<file path="src/rtl/hazard_scoreboard_if.sv">
// rtl/hazard_scoreboard_if.sv - decode-stage hazard/flush control bundle
// master = pipeline side driving ID state, slave = the scoreboard.
interface hazard_scoreboard_if #(
   parameter int CNT_W = 16
);
   logic             freeze;
   logic             fwd_en;
   logic [3:0]       id_src1;
   logic [3:0]       id_src2;
   logic             id_src1_used;
   logic             id_two_src;
   logic             id_wb_en;
   logic             id_mem_r_en;
   logic [3:0]       id_dest;
   logic             branch_taken;
   logic             hazard;
   logic             flush;
   logic [15:0]      busy_mask;
   logic [CNT_W-1:0] stall_count;

   modport master (
      output freeze, fwd_en, id_src1, id_src2, id_src1_used, id_two_src,
             id_wb_en, id_mem_r_en, id_dest, branch_taken,
      input  hazard, flush, busy_mask, stall_count
   );

   modport slave (
      input  freeze, fwd_en, id_src1, id_src2, id_src1_used, id_two_src,
             id_wb_en, id_mem_r_en, id_dest, branch_taken,
      output hazard, flush, busy_mask, stall_count
   );
endinterface

</file>
<file path="src/rtl/hazard_scoreboard.sv">
// rtl/hazard_scoreboard.sv - ID-stage RAW scoreboard, branch flush FSM, stall counter
// Entry 0 is the instruction now in EXE; the oldest entry retires off the end.
module hazard_scoreboard #(
   parameter int DEPTH        = 2,
   parameter int FLUSH_CYCLES = 1,
   parameter int CNT_W        = 16
) (
   input  logic                 clk,
   input  logic                 rst,
   hazard_scoreboard_if.slave   bus
);
   typedef struct packed {
      logic       valid;
      logic       wb_en;
      logic       mem_r_en;
      logic [3:0] dest;
   } entry_t;

   typedef enum logic {S_IDLE, S_FLUSH} state_t;

   localparam logic [1:0] RELOAD = 2'(FLUSH_CYCLES - 1);

   entry_t           entry_q [DEPTH];
   entry_t           entry_d [DEPTH];
   state_t           state_q;
   logic [1:0]       remaining_q;
   logic [CNT_W-1:0] count_q;
   logic             raw;
   logic             flush_w;
   logic             hazard_w;
   logic [15:0]      busy_w;

   function automatic logic hit(entry_t e, logic [3:0] r);
      return e.valid && e.wb_en && (e.dest == r);
   endfunction

   // With forwarding, only a load sitting in EXE can still be unresolved.
   always_comb begin
      raw    = 1'b0;
      busy_w = '0;
      for (int k = 0; k < DEPTH; k++) begin
         if (entry_q[k].valid && entry_q[k].wb_en)
            busy_w[entry_q[k].dest] = 1'b1;
         if (!bus.fwd_en || (k == 0 && entry_q[k].mem_r_en)) begin
            if ((bus.id_src1_used && hit(entry_q[k], bus.id_src1)) ||
                (bus.id_two_src   && hit(entry_q[k], bus.id_src2)))
               raw = 1'b1;
         end
      end
   end

   assign flush_w  = bus.branch_taken || (state_q == S_FLUSH);
   assign hazard_w = raw && !flush_w;

   always_comb begin
      if (flush_w || hazard_w)
         entry_d[0] = '0;
      else
         entry_d[0] = '{valid: 1'b1, wb_en: bus.id_wb_en,
                        mem_r_en: bus.id_mem_r_en, dest: bus.id_dest};
      for (int k = 1; k < DEPTH; k++)
         entry_d[k] = entry_q[k-1];
   end

   always_ff @(posedge clk) begin
      if (!rst) begin
         for (int k = 0; k < DEPTH; k++)
            entry_q[k] <= '0;
      end else if (!bus.freeze) begin
         for (int k = 0; k < DEPTH; k++)
            entry_q[k] <= entry_d[k];
      end
   end

   always_ff @(posedge clk) begin
      if (!rst) begin
         state_q     <= S_IDLE;
         remaining_q <= 2'd0;
      end else if (!bus.freeze) begin
         case (state_q)
            S_IDLE: begin
               if (bus.branch_taken && FLUSH_CYCLES > 1) begin
                  state_q     <= S_FLUSH;
                  remaining_q <= RELOAD;
               end
            end
            S_FLUSH: begin
               if (bus.branch_taken) begin
                  remaining_q <= RELOAD;
               end else if (remaining_q == 2'd1) begin
                  state_q     <= S_IDLE;
                  remaining_q <= 2'd0;
               end else begin
                  remaining_q <= remaining_q - 2'd1;
               end
            end
            default: begin
               state_q     <= S_IDLE;
               remaining_q <= 2'd0;
            end
         endcase
      end
   end

   always_ff @(posedge clk) begin
      if (!rst)
         count_q <= '0;
      else if (!bus.freeze && hazard_w && (count_q != '1))
         count_q <= count_q + CNT_W'(1);
   end

   assign bus.hazard      = hazard_w;
   assign bus.flush       = flush_w;
   assign bus.busy_mask   = busy_w;
   assign bus.stall_count = count_q;
endmodule
</file>
<file path="src/flat_wrapper.sv">
// flat-port wrapper written by rule: the top's interface ports become plain ports
module hazard_scoreboard_flat 
#(
   parameter int DEPTH        = 2,
   parameter int FLUSH_CYCLES = 1,
   parameter int CNT_W        = 16
)
  (clk, rst, bus_freeze, bus_fwd_en, bus_id_src1, bus_id_src2, bus_id_src1_used, bus_id_two_src, bus_id_wb_en, bus_id_mem_r_en, bus_id_dest, bus_branch_taken, bus_hazard, bus_flush, bus_busy_mask, bus_stall_count);
  hazard_scoreboard_if #(.CNT_W(CNT_W)) bus_i ();
  input  logic clk;
  input  logic rst;
  input wire logic [$bits(bus_i.freeze)-1:0] bus_freeze;
  input wire logic [$bits(bus_i.fwd_en)-1:0] bus_fwd_en;
  input wire logic [$bits(bus_i.id_src1)-1:0] bus_id_src1;
  input wire logic [$bits(bus_i.id_src2)-1:0] bus_id_src2;
  input wire logic [$bits(bus_i.id_src1_used)-1:0] bus_id_src1_used;
  input wire logic [$bits(bus_i.id_two_src)-1:0] bus_id_two_src;
  input wire logic [$bits(bus_i.id_wb_en)-1:0] bus_id_wb_en;
  input wire logic [$bits(bus_i.id_mem_r_en)-1:0] bus_id_mem_r_en;
  input wire logic [$bits(bus_i.id_dest)-1:0] bus_id_dest;
  input wire logic [$bits(bus_i.branch_taken)-1:0] bus_branch_taken;
  output wire logic [$bits(bus_i.hazard)-1:0] bus_hazard;
  output wire logic [$bits(bus_i.flush)-1:0] bus_flush;
  output wire logic [$bits(bus_i.busy_mask)-1:0] bus_busy_mask;
  output wire logic [$bits(bus_i.stall_count)-1:0] bus_stall_count;
  assign bus_i.freeze = bus_freeze;
  assign bus_i.fwd_en = bus_fwd_en;
  assign bus_i.id_src1 = bus_id_src1;
  assign bus_i.id_src2 = bus_id_src2;
  assign bus_i.id_src1_used = bus_id_src1_used;
  assign bus_i.id_two_src = bus_id_two_src;
  assign bus_i.id_wb_en = bus_id_wb_en;
  assign bus_i.id_mem_r_en = bus_id_mem_r_en;
  assign bus_i.id_dest = bus_id_dest;
  assign bus_i.branch_taken = bus_branch_taken;
  assign bus_hazard = bus_i.hazard;
  assign bus_flush = bus_i.flush;
  assign bus_busy_mask = bus_i.busy_mask;
  assign bus_stall_count = bus_i.stall_count;
  hazard_scoreboard #(.DEPTH(DEPTH), .FLUSH_CYCLES(FLUSH_CYCLES), .CNT_W(CNT_W)) u_core (.clk(clk), .rst(rst), .bus(bus_i));
endmodule
</file>
<file path="config.mk">
export PLATFORM = asap7
export DESIGN_NAME = hazard_scoreboard_flat
export DESIGN_NICKNAME = d
export VERILOG_FILES = /design/src/rtl/hazard_scoreboard_if.sv /design/src/rtl/hazard_scoreboard.sv /design/src/flat_wrapper.sv
export SDC_FILE = /design/constraint.sdc
export NUM_CORES = 1
export LEC_CHECK = 0
export BUFFER_PORTS_ARGS = -buffer_cell BUFx2_ASAP7_75t_R
export CAP_MARGIN = 5
export CORE_UTILIZATION = 40
export CORNER = WC
export DETAILED_ROUTE_END_ITERATION = 7
export GPL_TIMING_DRIVEN = 1
export SYNTH_ARGS = -nofsm -noshare
export SYNTH_HDL_FRONTEND = slang
export SYNTH_SLANG_ARGS = --single-unit
</file>
<file path="constraint.sdc">
# times in ps, capacitances in fF
create_clock -name clk -period 610 [get_ports clk]
set_input_delay 30.5 -clock clk [delete_from_list [all_inputs] [get_ports clk]]
set_output_delay 30.5 -clock clk [all_outputs]
set_load 0.5 [all_outputs]
</file>
# == Yosys cells after proc, flatten, opt, wreduce, memory -nomap -nowiden ==
# Memories as Yosys holds them, arrays and structs flattened.
# Cells that the tools add are included.
# word_totals
reg_bits,19
latch_bits,0
ram_bits,14
mem_bits_ro,0
inputBits,21
output_inout_bits,34
memories,1
# mem_list
name,words,width,rd,rd_clocked_by_memory_dff,wr,line,source
u_core.entry_q,2,7,2,0,2,hazard_scoreboard.sv:23,entry_t entry_q [DEPTH];
# op_classes
add_sub_neg,2
mul,0
n_div,0
n_lt_le_gt_ge,4
n_eq_ne,6
n_shift,0
muxes,22
bitwise,4
n_reduce_logical,24
# ops
op,n
16-bit two-way mux,2
7-bit two-way mux,3
"16-bit by 1-bit adder with 16-bit output, second input constant",1
4-bit equality test,4
"16-bit != test, second input constant",1
16-bit bitwise OR,1
1-bit logical AND,15
1-bit two-way mux,13
"4-bit by 5-bit < comparator with 1-bit output, second input constant",2
1-bit demux with 4-bit select,2
"4-bit by 1-bit greater-or-equal comparator with 1-bit output, second input constant",2
1-bit logical OR,5
2-bit two-way mux,2
1-bit zero test,3
"2-bit by 1-bit equality test with 1-bit output, second input constant",1
1-bit bitwise OR,2
2-bit AND reduction,1
"2-bit by 1-bit subtractor with 2-bit output, second input constant",1
1-bit NOT,1

# == Logic depth before layout (Yosys ltp) ==
# Gate-level depths: netlist of run 1.
# depth
depth_word,12
depth_mapped,8
depth_no_buf,6

# == Worst setup path after synthesis of run 1 ==
# Ideal clock, no wire load.
# synth_timing
path_type,reg2reg
start,reg u_core.count_q[4] (netlist: u_core.bus.stall_count[4])
end,reg u_core.count_q[8] (netlist: u_core.bus.stall_count[8])
setup_ps,29.2
arrival_ps,433.6
t_required_ps,580.8
path_slack_ps,147.3
path_stages_with_launch,8
path_buffers,1
synth_period_minus_slack_ps,462.7
cell_sequence,DFFHQNx1 OR5x1 OR4x1 OR4x1 BUFx6f AND3x2 NAND3x2 AND3x2
# synth_via
elab_chain_len,2
word_cells_on_any_way,3
cone_classes,add/sub (1); eq/ne (1); reduce/logical (1)
# synth_lines
item,line,source
"start, declared",hazard_scoreboard.sv:27,logic [CNT_W-1:0] count_q;
"start signal, assigned",hazard_scoreboard.sv:109,count_q <= count_q + CNT_W'(1);
"parallel branches: the longest is 2 deep, another holds 16-bit by 1-bit adder with 16-bit output",-,
# Several ways; the timed one is not identified.
# A chain may end at the register's enable or synchronous reset.

==> results of run 1 <==
worst register-to-register path, stage delays in order, from the launching register on:
cell and delay, ps:
DFFHQNx1 132, XOR2x2 64, AND4x1 27, AO32x1 51, OR3x2 117, NAND3x1 58
AND3x2 50
power by group:
| part | total, uW | leakage [uW] | internal (uW) | switching (uW) |
|---|---|---|---|---|
| logic | 13.3 | 0.368 | 7.02 | 5.94 |
| registers | 51.2 | 0.0826 | 49.7 | 1.43 |
| clock network | 27.1 | 0.00849 | 11.3 | 15.8 |
| total | 91.6 | 0.459 | 68.0 | 23.1 |
cell type report:
type	instances	area, um^2	area share [%]
repair buffers	64	4.666	12.87
clock buffers	8	0.6269	1.729
inverters	37	1.633	4.503
flip-flops and latches	32	9.331	25.73
well taps	64	1.866	5.147
multi-input cells	168	18.14	50.02
routing by layer:
layer  track usage, %  up-vias
M7                  0        -
M6                  0        0
M5              3.071        0
M4              2.426       39
M3              11.67      156
M2              16.87     1295
M1                  -     1006
per-stage QoR:
step	hold WS (ps)	power (uW)	cell area, um^2	setup slack, ps
2_1_floorplan	43.17	63.74	32.08	147.3
3_3_place_gp	67.58	66.06	35.12	101.0
3_5_place_dp	67.62	66.02	35.12	97.61
4_1_cts	4.130	92.18	36.19	92.40
5_1_grt	0.5705	94.47	36.26	75.27
6_report	7.299	91.58	36.26	94.10
worst min-delay path by stage:
stage / start / endpoint / slack [ps] / depth (start not counted)
finish: bus_id_dest[1] / u_core.entry_q[0][1]$_SDFFCE_PP0P_ / 7 / 3
global route: bus_id_dest[1] / u_core.entry_q[0][1]$_SDFFCE_PP0P_ / 0.6 / 3
CTS: bus_id_dest[0] / u_core.entry_q[0][0]$_SDFFCE_PP0P_ / 4 / 3
detailed placement: bus_id_dest[0] / u_core.entry_q[0][0]$_SDFFCE_PP0P_ / 68 / 2
global placement: bus_id_dest[0] / u_core.entry_q[0][0]$_SDFFCE_PP0P_ / 68 / 2
floorplan: rst / u_core.bus.stall_count[15]$_SDFFE_PN0P_ / 43 / 2
what timing repair did:
action,4_1_cts,5_1_grt
resized for setup,0,0
hold endpoints to repair,6,1
hold buffers,6,1
flip-flops by register name (all words and copies together) (netlist names):
name,count
u_core.remaining_q,2
u_core.bus.stall_count,16
u_core.state_q,1
u_core.entry_q,13
cells in the mapped netlist, types with 2 or more instances:
library cell   n
AND5x1         2
AO32x1        19
OA33x2         2
OA21x2         4
BUFx6f         2
XOR2x2        16
OR4x2          2
BUFx3          2
AND2x2         9
AND3x1        25
AOI21x1        4
NOR2x1        14
NAND2x1       15
OR3x1          2
INVx1         36
AND4x1         8
OR4x1          6
AND3x2         3
DFFHQNx1      32
AND4x2         5
AO21x1        15
OA211x2        6
OR5x1          2
BUFx2         33
logic make-up (layout without fill, tap and decap cells):
logic type	after synthesis	after routing	synth area share (%)
buffers and inverters	75	109	14.36
AO/OA/AOI/OAI	52	52	18.09
XOR/XNOR	16	16	8.000
AND/OR/NAND/NOR	100	100	30.45
flip-flops	32	32	29.09
==> flow_metrics.env, run 1 <==
export IMPL_wl_m2_um=289
export IMPL_top_layer="M5"
export IMPL_cellPowerDensity_nw_per_um2=2526
export IMPL_finalHoldViolCount=0
export IMPL_grt_max_degree=34
export IMPL_startpoint="u_core.entry_q[0][7]$_SDFFCE_PN0P_"
export IMPL_critPathCapture="u_core.bus.stall_count[5]$_SDFFE_PN0P_"
export IMPL_synth_seq_cells=32
export IMPL_cp_max_fo=25
export IMPL_reg2reg_slack_ps=94
export IMPL_dr_wl_m4_um=54
export IMPL_numPortBuffers=54
export IMPL_layout_common_cells="BUFx2 (71), INVx1 (36), DFFHQNx1 (32)"
export IMPL_fill_cells=437
export IMPL_final_common_cell="BUFx2"
export IMPL_yosysTopAreaCellShare_pct=29.09
export IMPL_start_util_pct=41.67
export IMPL_cts_buffers=5
export IMPL_max_stage_delay_ps=132
export IMPL_cp_start_kind="flop"
export IMPL_nets=329
export IMPL_cts_clk_slew_worst_paths_ps=43
export IMPL_drive_gt1_share_pct=40.78
export IMPL_wl_per_cell_um=1.769
export IMPL_track_usage_pct=6.901
export IMPL_path_buf_inv=0
export IMPL_synthArstFlopShare_pct=0
export IMPL_ioPinCount=55
export IMPL_overflow=0
export IMPL_syn_num_nets=296
export IMPL_via_per_inst=6.692
export IMPL_clock_root_buffer="BUFx2"
export IMPL_path_cells="XOR2x2 -> AND4x1 -> AO32x1 -> OR3x2 -> NAND3x1 -> AND3x2"
export IMPL_synthTopCellsByArea="DFFHQNx1 (29%), XOR2x2 (8.0%), BUFx2 (7.5%)"
export IMPL_fin_worst_skew_ps=7.561
export IMPL_cap_violations=0
export IMPL_vias=2496
export IMPL_drcViolationCount=0
export IMPL_status="completed"
export IMPL_fin_crit_sh_pct=84.57
export IMPL_grt_pass1_wl_mm=1.072
export IMPL_syn_inst=275
export IMPL_ir_drop_uv=635.7
export IMPL_grt_pass1_vias=2330
export IMPL_tightest_slew_ps=173.6
export IMPL_die_w_um=10.95
export IMPL_antennaDiodeCount=0
export IMPL_critical_path_slowest_cell="DFFHQNx1"
export IMPL_dieArea_um2=120.0
export IMPL_setup_violations=0
export IMPL_ant_nets=0
export IMPL_cts_sinks=32
export IMPL_reg2reg_from="u_core.entry_q[0][7]$_SDFFCE_PN0P_"
export IMPL_synthesis_area_um2=32.08
export IMPL_die_height_um=10.95
export IMPL_ys_flop_type="DFFHQNx1"
export IMPL_maxSlewViolCount=0
export IMPL_r2r_end="u_core.bus.stall_count[5]$_SDFFE_PN0P_"
export IMPL_final_util_pct=47.10
export IMPL_wl_m3_um=284
export IMPL_fin_crit_ps=515.9
export IMPL_worst_ep_required_time_ps=665
export IMPL_yosysSeqAreaShare_pct=29.09
export IMPL_drtIter0Drc=52
export IMPL_critPathCaptureType="flop"
export IMPL_insertion_delay_ps=76
export IMPL_final_cells=373
export IMPL_postSynthAreaPerCell_um2=0.1166
export IMPL_core_region_area_um2=76.98
export IMPL_wirelength_um=660
export IMPL_synth_distinct_cells=35
export IMPL_clockBufferDepth=2
export IMPL_p_leak_uw=0.4587
export IMPL_hpwl_um=506
export IMPL_worstHoldPathType="in2reg"
export IMPL_path_delay_family="simple AND/OR/NAND/NOR gates"
export IMPL_cts_tree="done"
export IMPL_rows=32
export IMPL_syn_to_final_growth_pct=13.05
export IMPL_yosysWarnings=1
export IMPL_drt_first_pass_iters=4
export IMPL_synth_area_leader_cell="DFFHQNx1"
export IMPL_dp_cells=358
export IMPL_max_freq_ghz=1.938
export IMPL_relSlewSlack_pct=45.76
export IMPL_worst_r2r_cell_count=6
export IMPL_finalSetupTns_ps=0
export IMPL_place_gp_congestion=0.5519
export IMPL_post_cts_setup_buffers=0
export IMPL_crit_arrival_ps=571
export IMPL_worstSetupPathType="reg2reg"
export IMPL_worst_path_stages=6
export IMPL_rsz0062_at_grt="false"
export IMPL_h_tree_depth=2
Note: power is estimated with default switching activity, not from simulation.
==> run 2: changes to the inputs <==
Clock period 610 ps to 530 ps, I/O delays scaled along.
==> run 2 against run 1 <==
  * Sequential power increased by 14%
  * First-iteration DRC count rose by 35%
  * Count of clock-buffer cells in the layout is 1 lower
  * Wire length up 2.3%
  * Cell area increased by 2.7%
  * Combinational power grew 24%
  * Worst hold slack better by 18 ps
  * Critical endpoint is now u_core.bus.stall_count[8]$_SDFFE_PN0P_
  * Highest routed layer unchanged
==> flow_metrics.env, run 2 (synthesis results as in run 1) <==
export IMPL_status="completed"
export IMPL_drtIter0Drc=70
export IMPL_worstHoldPathType="in2reg"
export IMPL_switching_share_pct=25.18
export IMPL_finalSetupTns_ps=0
export IMPL_track_usage_pct=6.754
export IMPL_fin_crit_ps=508.3
export IMPL_max_stage_delay_ps=104
export IMPL_grt_max_degree=34
export IMPL_worstSetupPathType="reg2reg"
export IMPL_grt_pass1_vias=2295
export IMPL_rows=32
export IMPL_drive_gt1_share_pct=42.99
export IMPL_ioPinCount=55
export IMPL_cts_clk_slew_worst_paths_ps=44
export IMPL_grt_pass1_wl_mm=1.056
export IMPL_place_area_um2=35.78
export IMPL_cp_max_fo=11
export IMPL_cp_start_kind="flop"
export IMPL_min_from="bus_branch_taken"
export IMPL_insertion_delay_ps=74
export IMPL_holdBufCountCts=6
export IMPL_vias=2607
export IMPL_via_per_inst=6.771
export IMPL_path_cells="OR5x1 -> OR4x1 -> OR4x1 -> AND3x2 -> NAND3x2 -> AND3x2"
export IMPL_die_w_um=10.95
export IMPL_cts_tree="done"
export IMPL_holdWs_ps=25.58
export IMPL_finalHoldViolCount=0
export IMPL_clockBufferDepth=2
export IMPL_fill_cells=443
export IMPL_nets=342
export IMPL_setup_violations=0
export IMPL_clock_root_buffer="BUFx2"
export IMPL_cts_repair_resized=0
export IMPL_reg2reg_slack_ps=22
export IMPL_p_leak_uw=0.4797
export IMPL_final_common_cell="BUFx2"
export IMPL_place_gp_congestion=0.5505
export IMPL_antennaDiodeCount=0
export IMPL_syn_to_final_growth_pct=16.14
export IMPL_power_switching_uw=26.65
export IMPL_start_util_pct=41.67
export IMPL_relSlewSlack_pct=46.41
export IMPL_overflow=0
export IMPL_holdPathEnd="u_core.remaining_q[0]$_SDFFE_PN0P_"
export IMPL_fin_crit_sh_pct=95.91
export IMPL_tightest_slew_ps=171.5
export IMPL_cellPowerDensity_nw_per_um2=2841
export IMPL_post_route_cell_area_um2=37.25
export IMPL_internal_power_uw=78.70
export IMPL_largest_reg_flops=16
export IMPL_ir_drop_uv=1032
export IMPL_r2r_end="u_core.bus.stall_count[8]$_SDFFE_PN0P_"
export IMPL_power_frac_comb_pct=15.6
export IMPL_drt_first_pass_iters=4
export IMPL_cts_buffers=5
export IMPL_core_region_area_um2=76.98
export IMPL_worst_r2r_cell_count=6
export IMPL_worst_ep_required_time_ps=584
export IMPL_critPathCaptureType="flop"
export IMPL_reg2reg_from="u_core.bus.stall_count[4]$_SDFFE_PN0P_"
export IMPL_die_height_um=10.95
export IMPL_critical_path_slowest_cell="OR4x1"
export IMPL_rsz0062_at_grt="false"
export IMPL_wl_per_cell_um=1.753
export IMPL_post_cts_setup_buffers=0
export IMPL_numPortBuffers=54
export IMPL_ant_nets=0
export IMPL_layout_common_cells="BUFx2 (81), INVx1 (36), DFFHQNx1 (32)"
export IMPL_max_freq_ghz=1.967
export IMPL_maxSlewViolCount=0
export IMPL_drcViolationCount=0
export IMPL_h_tree_depth=2
export IMPL_share_seq_of_total_power_pct=55.3
export IMPL_clockPowerShare_pct=29.1
export IMPL_fin_worst_skew_ps=5.688
export IMPL_hold_path_depth=4
export IMPL_cts_sinks=32
export IMPL_cap_violations=0
export IMPL_hpwl_um=517.7
export IMPL_wirelength_um=675
export IMPL_dieArea_um2=120.0
export IMPL_crit_arrival_ps=562
## run 2: cell types whose count changed in the layout (fill, tap and decap cells not counted)
cell / previous run / this run
BUFx6f: 0 / 1
BUFx4f: 1 / 2
BUFx2: 71 / 81
## run 2: cell type report
class | instances | area [um^2] | share of cell area [%]
multi-input cells | 168 | 18.14 | 48.69
clock buffers | 7 | 0.5978 | 1.605
flip-flops and latches | 32 | 9.331 | 25.05
repair buffers | 77 | 5.686 | 15.26
well taps | 64 | 1.866 | 5.010
inverters | 37 | 1.633 | 4.384
## run 2: power by group through the flow
stage	Combinational [uW]	Sequential [uW]	Clock [uW]
global placement	15.4	60.9	0
global route	17.2	58.6	33.2
floorplan	12.7	60.6	0
finish	16.5	58.5	30.8
detailed placement	15.4	60.9	0
CTS	16.0	58.5	31.1
## run 2: per-stage QoR
step | std cells | power (uW) | utilization, % | setup WS [ps]
2_1_floorplan | 275 | 73.29 | - | 67.27
5_1_grt | 385 | 109.0 | 48.39 | 12.00
3_5_place_dp | 366 | 76.27 | 46.48 | 34.73
3_3_place_gp | 366 | 76.25 | 46.48 | 36.39
6_report | 385 | 105.8 | 48.39 | 21.65
4_1_cts | 379 | 105.6 | 47.82 | 25.71
## run 2: worst max path at each step
stage,startpoint,to,slack [ps],cells after the start
final,u_core.bus.stall_count[4]$_SDFFE_PN0P_,u_core.bus.stall_count[8]$_SDFFE_PN0P_,22,6
after global routing,u_core.bus.stall_count[4]$_SDFFE_PN0P_,u_core.bus.stall_count[8]$_SDFFE_PN0P_,12,6
after CTS,u_core.bus.stall_count[4]$_SDFFE_PN0P_,u_core.bus.stall_count[8]$_SDFFE_PN0P_,26,6
after detailed placement,u_core.bus.stall_count[4]$_SDFFE_PN0P_,u_core.bus.stall_count[8]$_SDFFE_PN0P_,35,6
after global placement,u_core.bus.stall_count[4]$_SDFFE_PN0P_,u_core.bus.stall_count[8]$_SDFFE_PN0P_,36,6
after floorplan,u_core.bus.stall_count[4]$_SDFFE_PN0P_,u_core.bus.stall_count[8]$_SDFFE_PN0P_,67,7
## run 2: worst max-delay path: cells and delay by family (launching register included)
family / cells / cell delay, ps
simple gates: 6 / 390
flops: 1 / 97
## run 2: routing by layer
| layer | global-route usage (%) | vias to the layer above | wire, um |
|---|---|---|---|
| M2 | 16.73 | 1367 | 286 |
| M4 | 2.193 | 39 | 62 |
| M1 | - | 1031 | - |
| M3 | 11.49 | 170 | 294 |
| M7 | 0 | - | 0 |
| M6 | 0 | 0 | 0 |
| M5 | 2.830 | 0 | 31 |
==> run 3: changes to the inputs <==
Settings changed: PLACE_DENSITY set to 0.74.
==> run 3 against run 2 <==
  * First-iteration DRC count down 8.6%
  * Non-clock buffer count is 2 lower
  * Critical path type unchanged
  * Count of clock-buffer cells in the layout did not move
  * Highest routed layer unchanged
  * Combinational power barely moved
  * Largest power group is now clock
==> flow_metrics.env, run 3 (synthesis results as in run 1) <==
export IMPL_status="completed"
export IMPL_cts_buffers=5
export IMPL_drt_first_pass_iters=4
export IMPL_overflow=0
export IMPL_final_common_cell="BUFx2"
export IMPL_fill_cells=428
export IMPL_clock_root_buffer="BUFx2"
export IMPL_critPathCapture="u_core.bus.stall_count[8]$_SDFFE_PN0P_"
export IMPL_worstHoldPathType="in2reg"
export IMPL_finalSetupTns_ps=0
export IMPL_rows=32
export IMPL_share_seq_of_total_power_pct=43.5
export IMPL_drcViolationCount=0
export IMPL_max_freq_ghz=1.939
export IMPL_relSlewSlack_pct=48.57
export IMPL_internal_power_uw=103.8
export IMPL_worst_ep_required_time_ps=586
export IMPL_wl_m2_um=270
export IMPL_grt_pass1_vias=2339
export IMPL_nets=340
export IMPL_antennaDiodeCount=0
export IMPL_cts_tree="done"
export IMPL_worstSetupPathType="reg2reg"
export IMPL_startpoint="u_core.bus.stall_count[1]$_SDFFE_PN0P_"
export IMPL_fin_crit_ps=515.7
export IMPL_start_util_pct=41.67
export IMPL_maxSlewViolCount=0
export IMPL_drtIter0Drc=64
export IMPL_die_height_um=10.95
export IMPL_ant_nets=0
export IMPL_holdBufCountCts=12
export IMPL_vias=2571
export IMPL_grt_max_degree=34
export IMPL_wl_m3_um=305
export IMPL_cellPowerDensity_nw_per_um2=3560
export IMPL_critPathCaptureType="flop"
export IMPL_ir_drop_uv=1146
export IMPL_cts_sinks=32
export IMPL_rsz0062_at_grt="false"
export IMPL_post_route_cell_area_um2=37.82
export IMPL_cap_violations=0
export IMPL_switching_share_pct=22.54
export IMPL_dr_wl_m4_um=55
export IMPL_wirelength_um=657
export IMPL_clockPowerShare_pct=44.5
export IMPL_tightest_slew_ps=164.6
export IMPL_numPortBuffers=54
export IMPL_place_gp_congestion=0.5646
export IMPL_p_leak_uw=0.4934
export IMPL_power_frac_comb_pct=12.1
export IMPL_drive_gt1_share_pct=42.81
export IMPL_setup_violations=0
export IMPL_power_switching_uw=30.34
export IMPL_cts_repair_resized=0
export IMPL_timing_final_ws_setup_ps=14.26
export IMPL_track_usage_pct=6.654
export IMPL_syn_to_final_growth_pct=17.91
export IMPL_hpwl_um=513.3
export IMPL_cts_clk_slew_worst_paths_ps=53
export IMPL_die_w_um=10.95
export IMPL_reg2reg_from="u_core.bus.stall_count[1]$_SDFFE_PN0P_"
export IMPL_largest_reg_flops=16
export IMPL_reg2reg_slack_ps=14
export IMPL_worst_r2r_cell_count=6
export IMPL_clockBufferDepth=2
export IMPL_insertion_delay_ps=80
export IMPL_grt_pass1_wl_mm=1.059
export IMPL_cp_max_fo=11
export IMPL_dp_slack_ps=27.53
export IMPL_crit_arrival_ps=572
export IMPL_post_cts_setup_buffers=0
export IMPL_h_tree_depth=2
export IMPL_finalHoldViolCount=0
export IMPL_p_total_uw=134.6
export IMPL_fin_worst_skew_ps=9.646
export IMPL_wl_per_cell_um=1.711
export IMPL_ioPinCount=55
export IMPL_cp_start_kind="flop"
export IMPL_layout_common_cells="BUFx2 (79), INVx1 (36), DFFHQNx1 (32)"
export IMPL_dieArea_um2=120.0
export IMPL_core_region_area_um2=76.98
export IMPL_fin_crit_sh_pct=97.31
export IMPL_place_area_um2=35.60
export IMPL_via_per_inst=6.695
export IMPL_r2r_end="u_core.bus.stall_count[8]$_SDFFE_PN0P_"
==> run 3: cell count changes in the layout (fill, tap and decap cells not counted), sizes merged <==
cell  delta
INV      +1
BUF      -2
==> run 3: area by class of cell <==
class	instances	area, um^2	share of cell area (%)
Tap cell	64	1.866	4.934
Multi-Input combinational cell	168	18.14	47.96
Sequential cell	32	9.331	24.67
Inverter	37	1.633	4.318
Timing Repair Buffer	75	5.511	14.57
Clock inverter	1	0.1021	0.2699
Clock buffer	7	1.239	3.277
==> run 3: power groups by stage <==
stage               logic, uW  clock network, uW  registers [uW]
floorplan                12.7                  0            60.6
global placement         14.9                  0            60.9
detailed placement       15.0                  0            60.9
CTS                      16.1               60.4            58.5
global route             16.9               62.2            58.6
finish                   16.2               59.9            58.5
==> run 3: worst max-delay path: stages, from the launching register on <==
cell,delay (ps)
DFFHQNx1,105
OR5x1,85
OR4x1,65
OR4x1,103
AND3x2,59
NAND3x2,30
AND3x2,45
==> run 3: through the flow <==
stage / hold slack (ps) / util, % / instances
after floorplan: 39.17 / - / 275
after global placement: 63.33 / 46.25 / 364
after detailed placement: 63.69 / 46.25 / 364
after CTS: 15.67 / 49.13 / 384
after global routing: 14.22 / 49.13 / 384
final: 17.57 / 49.13 / 384
==> run 3: per-layer routing <==
metal,up-vias,global-route usage (%),part of all wire [%]
M4,35,2.260,8.4
M5,0,2.312,4.1
M1,1028,-,-
M3,169,12.28,46
M6,0,0,0
M2,1339,15.67,41
M7,-,0,0
==> run 3: worst min-delay path by stage <==
stage | cells past startpoint | end | startpoint
finish | 4 | u_core.bus.stall_count[15]$_SDFFE_PN0P_ | bus_branch_taken
global route | 4 | u_core.entry_q[0][3]$_SDFFCE_PP0P_ | bus_id_dest[3]
CTS | 4 | u_core.remaining_q[0]$_SDFFE_PN0P_ | bus_branch_taken
detailed placement | 2 | u_core.entry_q[0][2]$_SDFFCE_PP0P_ | bus_id_dest[2]
global placement | 2 | u_core.entry_q[0][2]$_SDFFCE_PP0P_ | bus_id_dest[2]
floorplan | 2 | u_core.bus.stall_count[15]$_SDFFE_PN0P_ | rst
